==> src/rtl/prng_pkg.sv <==
// Shared types and helpers for the integer PRNG stages
// and their downstream stream monitor.
package prng_pkg;

  localparam int N_DEFAULT = 8;
  localparam int STATE_W   = 2;
  localparam int POP_W     = 64;
  localparam int POPCNT_W  = 8;

  typedef enum logic [STATE_W-1:0] {
    IDLE    = 2'd0,
    CAPTURE = 2'd1,
    MONITOR = 2'd2,
    DONE    = 2'd3
  } state_t;

  // Callers zero-extend their N-bit sample to POP_W.
  function automatic logic [POPCNT_W-1:0] popcount(
    input logic [POP_W-1:0] v
  );
    logic [POPCNT_W-1:0] c;
    c = '0;
    for (int i = 0; i < POP_W; i++) begin
      c = c + POPCNT_W'(v[i]);
    end
    return c;
  endfunction

endpackage

==> src/rtl/prng_stream_monitor.sv <==
// Measures period, sample count and one-bit bias of a
// PRNG stream qualified by prng_valid.
module prng_stream_monitor
  import prng_pkg::*;
#(
  parameter int N           = N_DEFAULT,
  parameter int CNT_W       = 32,
  parameter int MAX_SAMPLES = 300
) (
  input  logic             clk,
  input  logic             reset,
  input  logic             start,
  input  logic [N-1:0]     prng_data,
  input  logic             prng_valid,
  output logic             busy,
  output logic             done,
  output logic             period_found,
  output logic             stuck,
  output logic             timeout,
  output logic [CNT_W-1:0] period,
  output logic [CNT_W-1:0] sample_count,
  output logic [CNT_W-1:0] ones_count
);

  localparam logic [CNT_W-1:0] MAX_CNT =
    CNT_W'(MAX_SAMPLES);

  state_t              state;
  logic [N-1:0]        first_value;
  logic [CNT_W-1:0]    mon_cnt;

  logic [POPCNT_W-1:0] pop;
  logic [CNT_W:0]      ones_sum;
  logic [CNT_W-1:0]    ones_nxt;
  logic [CNT_W-1:0]    sample_nxt;
  logic [CNT_W-1:0]    mon_nxt;
  logic                match;

  // Saturating next values for all counters.
  always_comb begin
    pop        = popcount(POP_W'(prng_data));
    ones_sum   = {1'b0, ones_count}
               + (CNT_W+1)'(pop);
    ones_nxt   = ones_sum[CNT_W] ? '1
               : ones_sum[CNT_W-1:0];
    sample_nxt = (&sample_count) ? sample_count
               : sample_count + 1'b1;
    mon_nxt    = (&mon_cnt) ? mon_cnt
               : mon_cnt + 1'b1;
    match      = (prng_data == first_value);
  end

  // Measurement FSM with registered results.
  always_ff @(posedge clk or negedge reset) begin
    if (!reset) begin
      state        <= IDLE;
      first_value  <= '0;
      mon_cnt      <= '0;
      busy         <= 1'b0;
      done         <= 1'b0;
      period_found <= 1'b0;
      stuck        <= 1'b0;
      timeout      <= 1'b0;
      period       <= '0;
      sample_count <= '0;
      ones_count   <= '0;
    end else if (start) begin
      state        <= CAPTURE;
      mon_cnt      <= '0;
      busy         <= 1'b1;
      done         <= 1'b0;
      period_found <= 1'b0;
      stuck        <= 1'b0;
      timeout      <= 1'b0;
      period       <= '0;
      sample_count <= '0;
      ones_count   <= '0;
    end else begin
      unique case (state)
        IDLE: begin
        end
        CAPTURE: begin
          if (prng_valid) begin
            first_value  <= prng_data;
            sample_count <= CNT_W'(1);
            ones_count   <= CNT_W'(pop);
            state        <= MONITOR;
          end
        end
        MONITOR: begin
          if (prng_valid) begin
            mon_cnt      <= mon_nxt;
            sample_count <= sample_nxt;
            ones_count   <= ones_nxt;
            if (match) begin
              period       <= mon_nxt;
              period_found <= 1'b1;
              stuck        <= (mon_nxt == CNT_W'(1));
              busy         <= 1'b0;
              done         <= 1'b1;
              state        <= DONE;
            end else if (mon_nxt == MAX_CNT) begin
              timeout <= 1'b1;
              period  <= '0;
              busy    <= 1'b0;
              done    <= 1'b1;
              state   <= DONE;
            end
          end
        end
        DONE: begin
        end
      endcase
    end
  end

endmodule

==> config.mk <==
export PLATFORM = asap7
export DESIGN_NAME = prng_stream_monitor
export DESIGN_NICKNAME = d
export VERILOG_FILES = /design/src/rtl/prng_pkg.sv /design/src/rtl/prng_stream_monitor.sv
export SDC_FILE = /design/constraint.sdc
export NUM_CORES = 1
export LEC_CHECK = 0
export ABC_AREA = 1
export BUFFER_PORTS_ARGS = -buffer_cell BUFx2_ASAP7_75t_R
export CAP_MARGIN = 25
export CORE_AREA = 1 1 16.7 16.9
export CORNER = BC
export DETAILED_ROUTE_END_ITERATION = 10
export DIE_AREA = 0 0 17.7 17.9
export GPL_TIMING_DRIVEN = 0
export PLACE_DENSITY_LB_ADDON = 0.25
export SETUP_SLACK_MARGIN = 50.0
export SKIP_LAST_GASP = 1
export SLEW_MARGIN = 25
export SYNTH_ARGS = -nofsm -noshare
export SYNTH_HDL_FRONTEND = slang
export SYNTH_SLANG_ARGS = --single-unit
==> constraint.sdc <==
# times in ps, capacitances in fF
create_clock -name clk -period 780 [get_ports clk]
set_input_delay 0 -clock clk [delete_from_list [all_inputs] [get_ports clk]]
set_output_delay 0 -clock clk [all_outputs]
set_load 1 [all_outputs]
; Yosys cells after proc, flatten, opt, wreduce, memory -nomap -nowiden
; Cells that the tools add are included.
[op_classes]
shifts = 0
magnitude_cmp = 0
bitwise_logic = 1
n_reduce_logical = 16
div_mod_pow = 0
addsub = 10
n_mux = 47
n_eq_ne = 10
n_mul = 0
[ops]
columns = op, n
row1 = 32-bit two-way mux, 17
row2 = 32-bit one-hot mux with 2 select lines, 2
row3 = "32-bit by 1-bit adder with 32-bit output, second input constant", 2
row4 = 32-bit AND reduction, 2
row5 = 32-bit by 8-bit adder with 33-bit output, 1
row6 = "32-bit by 1-bit == test with 1-bit output, second input constant", 1
row7 = "32-bit by 9-bit == test with 1-bit output, second input constant", 1
row8 = 1-bit two-way mux, 22
row9 = 3-bit AND reduction, 4
row10 = 4-bit AND reduction, 3
row11 = 2-bit two-way mux, 5
row12 = "3-bit != test, second input constant", 3
row13 = 7-bit by 1-bit adder with 8-bit output, 1
row14 = 8-bit == test, 1
row15 = 2-bit nonzero test, 4
row16 = 6-bit by 1-bit adder with 7-bit output, 1
row17 = 5-bit by 1-bit adder with 6-bit output, 1
row18 = 3-bit nonzero test, 2
row19 = 4-bit by 1-bit adder with 5-bit output, 1
row20 = 3-bit by 1-bit adder with 4-bit output, 1
row21 = "4-bit != test, second input constant", 1
row22 = 2-bit one-hot mux with 2 select lines, 1
row23 = 2-bit by 1-bit adder with 3-bit output, 1
row24 = 1-bit by 1-bit adder with 2-bit output, 1
row25 = 5 further kinds, 5
[word_totals]
wordCells = 95
rom_bits = 0
mem_bits_rw = 0
mem_count = 0
in_bits = 12
register_bits = 143
latch_bits = 0

; Longest topological paths before layout
; Gate-level depths: netlist (run 1).
[logic_depth]
ltp_word = 12
depth_mapped = 19

; Worst setup path after synthesis (run 1)
; Ideal clock, no wire load.
[synth_timing]
kind = input-to-reg
start = input port prng_data[1]
end = register ones_count[25]
arrival_ps = 415.4
path_stages = 18
path_buffers = 2
path_slack_ps = 348.8
required_time_ps = 764.3
path_cell_list = INVx1 FAx1 FAx1 INVx1 FAx1 NOR2x1 XOR2x2 FAx1 AO21x1 INVx1 OAI21x1 AO21x1 INVx1 AND3x1 BUFx2 BUFx3 AOI21x1 OAI22x1
[synth_via]
elab_chain_len = 12
[synth_rtl]
columns = element, line_no
row1 = start: declaration, prng_stream_monitor.sv:13  ; input logic [N-1:0] prng_data,
row2 = 1-bit by 1-bit adder with 2-bit output, prng_pkg.sv:24  ; c = c + POPCNT_W'(v[i]);
row3 = 2-bit by 1-bit adder with 3-bit output, prng_pkg.sv:24
row4 = 3-bit by 1-bit adder with 4-bit output, prng_pkg.sv:24
row5 = 4-bit by 1-bit adder with 5-bit output, prng_pkg.sv:24
row6 = 5-bit by 1-bit adder with 6-bit output, prng_pkg.sv:24
row7 = 6-bit by 1-bit adder with 7-bit output, prng_pkg.sv:24
row8 = 7-bit by 1-bit adder with 8-bit output, prng_pkg.sv:24
row9 = 32-bit by 8-bit adder with 33-bit output, prng_stream_monitor.sv:43  ; + (CNT_W+1)'(pop);
row10 = 32-bit two-way mux, prng_stream_monitor.sv:44  ; ones_nxt = ones_sum[CNT_W] ? '1
row11 = 32-bit two-way mux, prng_stream_monitor.sv:91  ; if (prng_valid) begin
row12 = 32-bit one-hot mux with 2 select lines, prng_stream_monitor.sv:79  ; unique case (state)
row13 = 32-bit two-way mux, prng_stream_monitor.sv:67  ; end else if (start) begin
row14 = end signal: assignment, prng_stream_monitor.sv:86  ; ones_count <= CNT_W'(pop);
row15 = end signal: assignment, prng_stream_monitor.sv:94  ; ones_count <= ones_nxt;
row16 = end: declaration, prng_stream_monitor.sv:22  ; output logic [CNT_W-1:0] ones_count
; Every way passes these cells. The select of a mux whose other input is x is not followed.
; A chain may end at the register's enable or synchronous reset.

; Worst setup path after layout (run 1)
[layout_timing]
start = input port prng_data[0]
end = register ones_count[17]
; The elaborated chain is that of the path after synthesis.

==> flow_summary.json, run 1 <==
{
  "outcome": "complete, no violations",
  "first_global_vias": 9165,
  "grt_remaining_overflow": 0,
  "core_area_um2": 245,
  "fmax_ghz": 2.11,
  "cts.clk_slew.worst_paths_ps": 13,
  "final_cells": 1430,
  "drt_first_pass_iters": 4,
  "fin_skew_ps": 4.31,
  "io_pins": 113,
  "start_kind": "input port",
  "arrival_ps": 517,
  "worstSetupPathType": "in2reg",
  "drt_wl_total_um": 2810,
  "drt-initial-drc-count": 233,
  "h-tree-depth": 4,
  "maxSlewViolCount": 0,
  "die_w_um": 17.7,
  "cts_tree": "built",
  "postSynthCellCount": 983,
  "cts_root_buf": "BUFx4",
  "rows": 58,
  "holdWs_ps": 2.01,
  "startpoint": "prng_data[0]",
  "period_share": 0.607,
  "cap_violations": 0,
  "dieArea_um2": 317,
  "holdCritPathClass": "in2async",
  "placed_cells": 1355,
  "rr_worst_depth": 17,
  "diodes": 0,
  "cts_made_buffers": 17,
  "tightest_slew_ps": 112,
  "drive_above_1_share": 0.266,
  "syn_to_final_growth_pct": 20.4,
  "gp_congestion": 0.586,
  "antenna_left": 0,
  "via_count": 9779,
  "r2r_slack_ps": 409,
  "worstPathRequired_ps": 823,
  "clock_latency_ps": 63,
  "crit_end": "ones_count[17]",
  "yosys_warnings": 1,
  "ys_ff_latch": 143,
  "layout.nets": 1318,
  "cts_num_sinks": 143,
  "async_reset_ff_frac": 1.00,
  "static-leakage-power_uw": 0.0820,
  "drcViolationCount": 0,
  "setup-tns-final_ps": 0,
  "worstReg2RegStart": "mon_cnt[1]",
  "grt.total_usage": 0.108,
  "power.density_nw_per_um2": 3810,
  "relSlewSlack": 0.649,
  "clock_path_buffers": 2,
  "start_util": 0.540,
  "crit_fanout": 10,
  "yosys_most_used_dff": "DFFASRHQNx1",
  "viasPerCell": 6.84,
  "syn_avg_cell_area_um2": 0.135,
  "hpwl_um": 2120,
  "synth_seq_area_share": 0.409,
  "yosysUniqueCellTypes": 38,
  "grt_start_max_net_pins": 43,
  "grt_setup_unrepaired": "false",
  "endpoint_kind": "flip-flop",
  "r2r-end": "period[28]",
  "grt_pass1_wl_um": 4530,
  "peakVddDrop_v": 0.00218,
  "cts_resized": 0,
  "die_h_um": 17.9,
  "setup_viol": 0,
  "period_minus_slack_ps": 474,
  "wl_per_cell_um": 1.96,
  "syn-cell-area_um2": 133,
  "io_buffers": 111,
  "finalHoldViolations": 0
}
-- flip-flops by register name, indices dropped and copies added, names as in the netlist --
register and flops:
timeout 1, stuck 1, busy 1, mon_cnt 32, ones_count 32, first_value 8, state 2, period 32
period_found 1, sample_count 32, done 1
-- worst min path at each step --
stage | from | end | slack [ps] | cells past startpoint
after floorplan | reset | busy | -17 | 0
after global placement | prng_data[0] | first_value[0] | 19 | 2
after detailed placement | reset | sample_count[17] | 10 | 1
after CTS | prng_data[3] | first_value[3] | 0.3 | 6
after global routing | prng_data[1] | first_value[1] | 0.9 | 6
final | reset | sample_count[17] | 2 | 5
-- cells in the final DEF (no fill, tap or decap), types with 27 or more instances in the layout --
cell / instances
OAI21x1: 58
OR4x1: 42
AND2x2: 35
NAND2x1: 70
XOR2x2: 35
DFFASRHQNx1: 143
TIEHIx1: 143
AOI21x1: 27
OAI22x1: 34
AO21x1: 47
INVx1: 192
BUFx2: 191
NOR2x1: 95
AND3x1: 39
-- where the power goes --
group | switching [uW] | leakage (uW) | internal (uW)
registers | 9.83 | 0.0145 | 175
logic | 80.7 | 0.0628 | 60.9
clock network | 114 | 0.00475 | 168
-- final cells by class --
class / instances / area (um2)
clock inverters: 7 / 0.583
flip-flops and latches: 143 / 54.2
fillers: 1300 / 85.7
plain buffers: 41 / 3.66
well taps: 116 / 3.38
clock buffers: 25 / 4.64
inverters: 194 / 8.51
multi-input cells: 604 / 66.1
tie cells: 143 / 6.25
repair buffers: 157 / 12.2
-- Yosys cell counts (2+ instances only) --
master / count / area (um2)
INVx1: 192 / 8.40
DFFASRHQNx1: 143 / 54.2
NOR2x1: 95 / 8.31
NAND2x1: 70 / 6.12
OAI21x1: 58 / 6.77
AO21x1: 47 / 4.11
OR4x1: 42 / 4.29
AND3x1: 39 / 3.41
AND2x2: 35 / 3.06
BUFx2: 35 / 2.55
XOR2x2: 35 / 5.61
OAI22x1: 34 / 4.96
AOI21x1: 27 / 3.15
OA21x2: 22 / 2.25
AO32x1: 16 / 1.87
NAND3x1: 14 / 2.25
NOR3x1: 9 / 1.44
AND4x1: 8 / 0.816
NAND2x2: 8 / 1.17
AND5x1: 7 / 0.816
NOR2x2: 6 / 0.875
OA211x2: 6 / 0.700
FAx1: 5 / 1.02
AO22x1: 3 / 0.394
AOI211x1: 3 / 0.525
AOI22x1: 3 / 0.437
BUFx12f: 3 / 0.787
OR5x1: 3 / 0.350
XNOR2x2: 3 / 0.481
BUFx3: 2 / 0.175
INVx2: 2 / 0.117
OR2x2: 2 / 0.175
-- cell families after synthesis --
group	Yosys count	synth area share
buf+inv	235	0.0919
xor+xnor	39	0.0473
flops	143	0.409
compound gates	220	0.191
simple gates	340	0.252
other cells	1	0.000330
fa+ha+maj	5	0.00770
-- metrics by stage --
stage          setup WS, ps  cell area [um2]   util  total power, uW
6_report                306              160  0.651              609
3_5_place_dp            287              151  0.617              318
5_1_grt                 292              160  0.651              625
2_1_floorplan           349              139      -              292
4_1_cts                 318              160  0.651              608
3_3_place_gp            291              150  0.613              315
-- repair_timing --
action	CTS	global route
setup buffers	0	0
hold buffers	43	0
endpoints found under the hold margin	166	0
-- per-layer routing --
| metal | vias up | routed length [um] | global-route usage |
|---|---|---|---|
| M4 | 101 | 281 | 0.0301 |
| M1 | 3703 | - | - |
| M3 | 602 | 1420 | 0.223 |
| M2 | 5373 | 1030 | 0.248 |
| M6 | 0 | 0 | 0 |
| M5 | 0 | 82 | 0.0290 |
| M7 | - | 0 | 0 |
-- critical path: stages --
cell	delay (ps)
BUFx2	10
BUFx2	12
BUFx2	12
BUFx2	13
INVx1	9
FAx1	53
FAx1	46
INVx1	14
FAx1	50
NOR2x1	25
XOR2x2	34
FAx1	25
AO21x1	21
INVx1	8
OAI21x1	12
AO21x1	26
INVx1	28
AND3x1	27
BUFx2	29
BUFx3	31
AOI21x1	12
OAI22x1	9
No activity file was read; power rests on OpenSTA's default activity.
==> inputs of run 2 (changes only) <==
--- a/config.mk
+++ b/config.mk
@@ -8,10 +8,10 @@
 export ABC_AREA = 1
 export BUFFER_PORTS_ARGS = -buffer_cell BUFx2_ASAP7_75t_R
 export CAP_MARGIN = 25
-export CORE_AREA = 1 1 16.7 16.9
+export CORE_AREA = 1 1 16.8 17
 export CORNER = BC
 export DETAILED_ROUTE_END_ITERATION = 10
-export DIE_AREA = 0 0 17.7 17.9
+export DIE_AREA = 0 0 17.8 18
 export GPL_TIMING_DRIVEN = 0
 export PLACE_DENSITY_LB_ADDON = 0.25
 export SETUP_SLACK_MARGIN = 50.0
==> constraint.sdc (replaced) <==
# times in ps, capacitances in fF
create_clock -name clk -period 380 [get_ports clk]
set_input_delay 0 -clock clk [delete_from_list [all_inputs] [get_ports clk]]
set_output_delay 0 -clock clk [all_outputs]
set_load 1 [all_outputs]
==> run 2 against run 1 <==
  * Sequential power rose by 100%
  * First-iteration DRC count fell by 16%
  * Global-route usage rose by 0.38 points
  * Clock skew rose by 2.1 ps
  * Register-to-register slack got worse by 380 ps
  * Hold slack improved by 1.7 ps
  * Final area rose by 6.0%
  * Wire length rose by 4.5%
  * Critical path type unchanged
  * Largest power group unchanged
==> flow_summary.json, run 2 (synthesized netlist as in run 1, its figures left out) <==
{
  "setup-tns-final_ps": 0,
  "cts_root_buf": "BUFx4",
  "cts_num_sinks": 143,
  "clock_path_buffers": 2,
  "fin_total_pwr_uw": 1270,
  "wl_m4_um": 282,
  "power_frac_comb": 0.255,
  "io_buffers": 111,
  "drcViolationCount": 0,
  "fin_area_um2": 169,
  "wl_m2_um": 1060,
  "setup_ws_ps": 27.1,
  "swShare": 0.348,
  "wl_per_cell_um": 1.96,
  "seqCellArea_um2": 54.2,
  "via_count": 10225,
  "crit_top_cell": "FAx1",
  "place_ws_ps": -64.4,
  "p_switching_uw": 442,
  "cts_tree": "built",
  "drt_wl_total_um": 2940,
  "hpwl_um": 2110,
  "internal-power_uw": 828,
  "period_minus_slack_ps": 353,
  "grt_setup_unrepaired": "true",
  "placed_cell_area_um2": 152,
  "final_common_cell": "BUFx2",
  "grt_remaining_overflow": 0,
  "worstPathRequired_ps": 425,
  "critPathTopFamily": "adder cells",
  "io_pins": 113,
  "viasPerCell": 6.81,
  "diodes": 0,
  "tightest_slew_ps": 203,
  "worstSetupPathType": "in2reg",
  "cap_violations": 0,
  "antenna_left": 0,
  "peakVddDrop_v": 0.00449,
  "cp_slowest_cell": "FAx1",
  "core_area_um2": 247,
  "fillerInstances": 1295,
  "power.density_nw_per_um2": 7520,
  "grt_start_max_net_pins": 57,
  "finalHoldViolations": 0,
  "start_kind": "input port",
  "wl_m3_um": 1530,
  "syn_to_final_growth_pct": 27.6,
  "endpoint_kind": "flip-flop",
  "layout.nets": 1389,
  "maxSlewViolCount": 0,
  "relSlewSlack": 0.367,
  "clock_latency_ps": 65,
  "die_h_um": 18,
  "crit_chain": "BUFx12f, INVx5, FAx1, FAx1, INVx1, FAx1, BUFx3, NOR2x2, XOR2x2, FAx1, AO21x1, INVx1, OAI21x1, AO21x2, INVx4, BUFx6f, NAND2x2, BUFx3, XOR2x2, OAI21x1, OAI21x1",
  "rows": 58,
  "power_frac_clock": 0.447,
  "grt.total_usage": 0.112,
  "arrival_ps": 398,
  "crit_fanout": 3,
  "static-leakage-power_uw": 0.0949,
  "dieArea_um2": 320,
  "die_w_um": 17.8,
  "cts.clk_slew.worst_paths_ps": 12,
  "fin_skew_ps": 6.39,
  "cp_slowest_stage_delay_ps": 46,
  "fmax_ghz": 2.83,
  "drt-initial-drc-count": 196,
  "start_util": 0.537,
  "period_share": 0.929,
  "outcome": "complete, no violations",
  "gp_congestion": 0.585,
  "final_cell_mix": "187 x BUFx2, 183 x INVx1, 143 x DFFASRHQNx1, 143 x TIEHIx1, 90 x NOR2x1",
  "grt_pass1_wl_um": 4680,
  "seq_power_share": 0.298,
  "h-tree-depth": 4,
  "multiInputGateArea_um2": 67.4,
  "critPathBufInv": 8,
  "drt_first_pass_iters": 4,
  "cts_made_buffers": 17,
  "holdCritPathClass": "in2reg",
  "drive_above_1_share": 0.323,
  "setup_viol": 0,
  "first_global_vias": 9464
}
[run 2: metrics by stage]
step                hold slack, ps   util  instances
global placement              21.1  0.613       1352
detailed placement            14.4  0.616       1354
floorplan                    -16.9      -       1125
finish                        3.68  0.685       1501
CTS                          0.556  0.675       1481
global route                  2.48  0.685       1501
[run 2: layout make-up]
cell class	count	share of cell area
Buffer	41	0.0239
Clock buffer	22	0.0246
Clock inverter	10	0.00535
Inverter	194	0.0526
Multi-Input combinational cell	604	0.398
Sequential cell	143	0.321
Tap cell	116	0.0200
Tie cell	143	0.0370
Timing Repair Buffer	227	0.117
Timing Repair inverter	1	0.000604
[run 2: power by group through the flow]
stage                     logic, uW  clock network (uW)  registers, uW
final                           324                 568            379
after global routing            337                 587            380
after CTS                       313                 570            379
after detailed placement        266                   0            386
after global placement          261                   0            386
after floorplan                 215                   0            384
[run 2: path summary, 6_finish.rpt]
| kind | startpoint | endpoint | slack [ps] | cells past startpoint |
|---|---|---|---|---|
| min reg2reg | period[16] | period[16] | 38 | 1 |
| max reg2reg | mon_cnt[14] | period[3] | 30 | 18 |
| max in group asynchronous | reset | period[1] | 277 | 6 |
| min in group asynchronous | reset | sample_count[15] | 5 | 5 |
| max | prng_data[1] | ones_count[18] | 27 | 21 |
| min | prng_data[4] | first_value[4] | 4 | 6 |
[run 2: layer usage]
| layer | GRT usage | part of all wire | vias to the layer above |
|---|---|---|---|
| M7 | 0 | 0 | - |
| M6 | 0 | 0 | 0 |
| M5 | 0.0255 | 0.024 | 0 |
| M4 | 0.0266 | 0.096 | 80 |
| M3 | 0.240 | 0.52 | 613 |
| M2 | 0.254 | 0.36 | 5690 |
| M1 | - | - | 3842 |
[run 2: worst reg2reg max path: stages (launching register included)]
cell	delay [ps]
DFFASRHQNx1	50
NOR2x1	16
NAND2x1	12
NOR2x1	13
NAND2x2	19
OAI21x1	22
NOR2x2	25
NAND2x2	13
OAI21x1	17
AOI21x1	13
NAND3x1	12
NOR2x1	15
NAND2x1	12
NOR2x1	12
AOI21x1	16
NOR2x2	17
BUFx6f	21
BUFx12f	17
OAI21x1	9
[run 2: what timing repair did]
action	in CTS	in global routing
cloned	6	0
setup buffers	45	19
hold buffers	44	1
endpoints found under the hold margin	206	5
resized for setup	46	11
endpoints found under the setup margin	84	84
pin swaps	30	30
==> inputs of run 3 (changes only) <==
--- a/config.mk
+++ b/config.mk
@@ -8,10 +8,11 @@
 export ABC_AREA = 1
 export BUFFER_PORTS_ARGS = -buffer_cell BUFx2_ASAP7_75t_R
 export CAP_MARGIN = 25
-export CORE_AREA = 1 1 16.8 17
+export CORE_AREA = 1 1 16.7 16.9
 export CORNER = BC
+export CTS_BUF_LIST = BUFx8_ASAP7_75t_R
 export DETAILED_ROUTE_END_ITERATION = 10
-export DIE_AREA = 0 0 17.8 18
+export DIE_AREA = 0 0 17.7 17.9
 export GPL_TIMING_DRIVEN = 0
 export PLACE_DENSITY_LB_ADDON = 0.25
 export SETUP_SLACK_MARGIN = 50.0
==> constraint.sdc (replaced) <==
# times in ps, capacitances in fF
create_clock -name clk -period 380 [get_ports clk]
set_input_delay 76 -clock clk [delete_from_list [all_inputs] [get_ports clk]]
set_output_delay 76 -clock clk [all_outputs]
set_load 1 [all_outputs]
==> run 3 against run 2 <==
  * The run now ends with setup timing unresolved
  * Via count down 2.1%
  * First-iteration DRC count up 20%
  * Clock-buffer cell count fell by 4
  * Hold slack improved by 28 ps
  * Worst setup slack got worse by 92 ps
  * Clock skew shrank 0.88 ps
  * Flip-flop and latch count unchanged
  * Non-clock buffer count down 45
  * Core utilization is 1.7 points lower
  * Sequential power hardly changed
  * Largest cell class unchanged
  * Largest power group unchanged
==> flow_summary.json, run 3 (synthesized netlist as in run 1, its figures left out) <==
{
  "cts_num_sinks": 143,
  "relSlewSlack": 0.650,
  "cts_root_buf": "BUFx8",
  "wl_per_cell_um": 1.95,
  "finalHoldViolations": 0,
  "cts_tree": "built",
  "grt.total_usage": 0.109,
  "critPathBufInv": 8,
  "place_ws_ps": -143,
  "holdCritPathClass": "in2async",
  "antenna_left": 0,
  "cts.clk_slew.worst_paths_ps": 14,
  "grt_start_max_net_pins": 58,
  "endpoint_kind": "flip-flop",
  "fin_skew_ps": 5.51,
  "final_common_cell": "INVx1",
  "grt_remaining_overflow": 0,
  "fmax_ghz": 2.25,
  "final_cells": 1453,
  "hpwl_um": 2100,
  "crit_fanout": 5,
  "drcViolationCount": 0,
  "io_buffers": 111,
  "setup_viol": 32,
  "first_global_vias": 9300,
  "syn_to_final_growth_pct": 23.6,
  "die_h_um": 17.9,
  "wl_m4_um": 291,
  "period_share": 1.17,
  "core_area_um2": 245,
  "violations": "setup timing",
  "rr_worst_depth": 17,
  "start_util": 0.540,
  "layout.nets": 1343,
  "period_minus_slack_ps": 445,
  "h-tree-depth": 4,
  "static-leakage-power_uw": 0.0907,
  "peakVddDrop_v": 0.00342,
  "wl_m3_um": 1450,
  "worstReg2RegStart": "mon_cnt[16]",
  "r2r-end": "period[28]",
  "setup_ws_ps": -64.7,
  "drt_first_pass_iters": 4,
  "startpoint": "prng_data[0]",
  "diodes": 0,
  "cp_slowest_cell": "FAx1",
  "dieArea_um2": 317,
  "io_pins": 113,
  "wl_m2_um": 1030,
  "worstSetupPathType": "in2reg",
  "viasPerCell": 6.89,
  "clock_path_buffers": 2,
  "gp_congestion": 0.590,
  "final_cell_mix": "184 x INVx1, 143 x DFFASRHQNx1, 143 x TIEHIx1",
  "fin_area_um2": 164,
  "grt_setup_unrepaired": "true",
  "crit_chain": "BUFx12f, INVx8, FAx1, FAx1, INVx1, FAx1, BUFx3, XNOR2x2, AND2x4, FAx1, AO21x1, INVx1, OAI21x1, AO21x2, INVx4, AND3x4, BUFx12f, BUFx12f, AOI21x1, OAI22x1",
  "drt-initial-drc-count": 236,
  "cp_slowest_stage_delay_ps": 46,
  "rows": 58,
  "worst-path-stages": 20,
  "crit_end": "ones_count[19]",
  "drt_wl_total_um": 2840,
  "tightest_slew_ps": 112,
  "power.density_nw_per_um2": 6840,
  "clock_latency_ps": 50,
  "grt_pass1_wl_um": 4560,
  "maxSlewViolCount": 0,
  "worstPathRequired_ps": 411,
  "fillerInstances": 1315,
  "placed_cells": 1354,
  "arrival_ps": 475,
  "critPathTopFamily": "adder cells",
  "drive_above_1_share": 0.295,
  "cap_violations": 0,
  "die_w_um": 17.7,
  "cts_made_buffers": 17,
  "via_count": 10015,
  "ctsHoldBuffers": 0,
  "outcome": "finished, violations left",
  "crit_top_cell": "FAx1",
  "placed_cell_area_um2": 152,
  "start_kind": "input port",
  "r2r_slack_ps": 39,
  "setup-tns-final_ps": -1792
}
[run 3: repair_timing]
item	4_1_cts	5_1_grt
pin swaps	25	24
setup buffers	40	24
hold endpoints to repair	0	0
setup endpoints to repair	86	71
resized for setup	32	9
cloned	5	0
[run 3: layout make-up]
type | instances | area, um2 | area share
buffer | 41 | 4.08 | 0.0249
clock buffer | 18 | 3.15 | 0.0192
clock inverter | 12 | 0.889 | 0.00543
inverter | 194 | 8.88 | 0.0542
multi-input combinational | 604 | 67.0 | 0.409
sequential | 143 | 54.2 | 0.331
tap | 116 | 3.38 | 0.0207
tie | 143 | 6.25 | 0.0382
timing repair buffer | 182 | 15.9 | 0.0972
[run 3: power by group]
| group | internal [uW] | switching (uW) |
|---|---|---|
| clock network | 228 | 223 |
| logic | 126 | 164 |
| registers | 358 | 20.0 |
[run 3: per-stage QoR]
stage | utilization | total power (uW) | hold slack, ps
after floorplan | - | 599 | 36.9
after global placement | 0.617 | 647 | 37.8
after detailed placement | 0.620 | 652 | 37.9
after CTS | 0.658 | 1120 | 34.5
after global routing | 0.668 | 1150 | 30.6
final | 0.668 | 1120 | 31.3
[run 3: worst min path at each step]
| stage | from | cells past startpoint | slack, ps | endpoint |
|---|---|---|---|---|
| final | reset | 1 | 31 | sample_count[17] |
| after global routing | reset | 1 | 31 | sample_count[17] |
| after CTS | reset | 1 | 35 | sample_count[17] |
| after detailed placement | period[28] | 1 | 38 | period[28] |
| after global placement | period[25] | 1 | 38 | period[25] |
| after floorplan | period[14] | 1 | 37 | period[14] |
[run 3: metal layers]
metal | track usage | share of wire
M5 | 0.0239 | 0.024
M2 | 0.248 | 0.36
M7 | 0 | 0
M4 | 0.0319 | 0.10
M3 | 0.228 | 0.51
M6 | 0 | 0
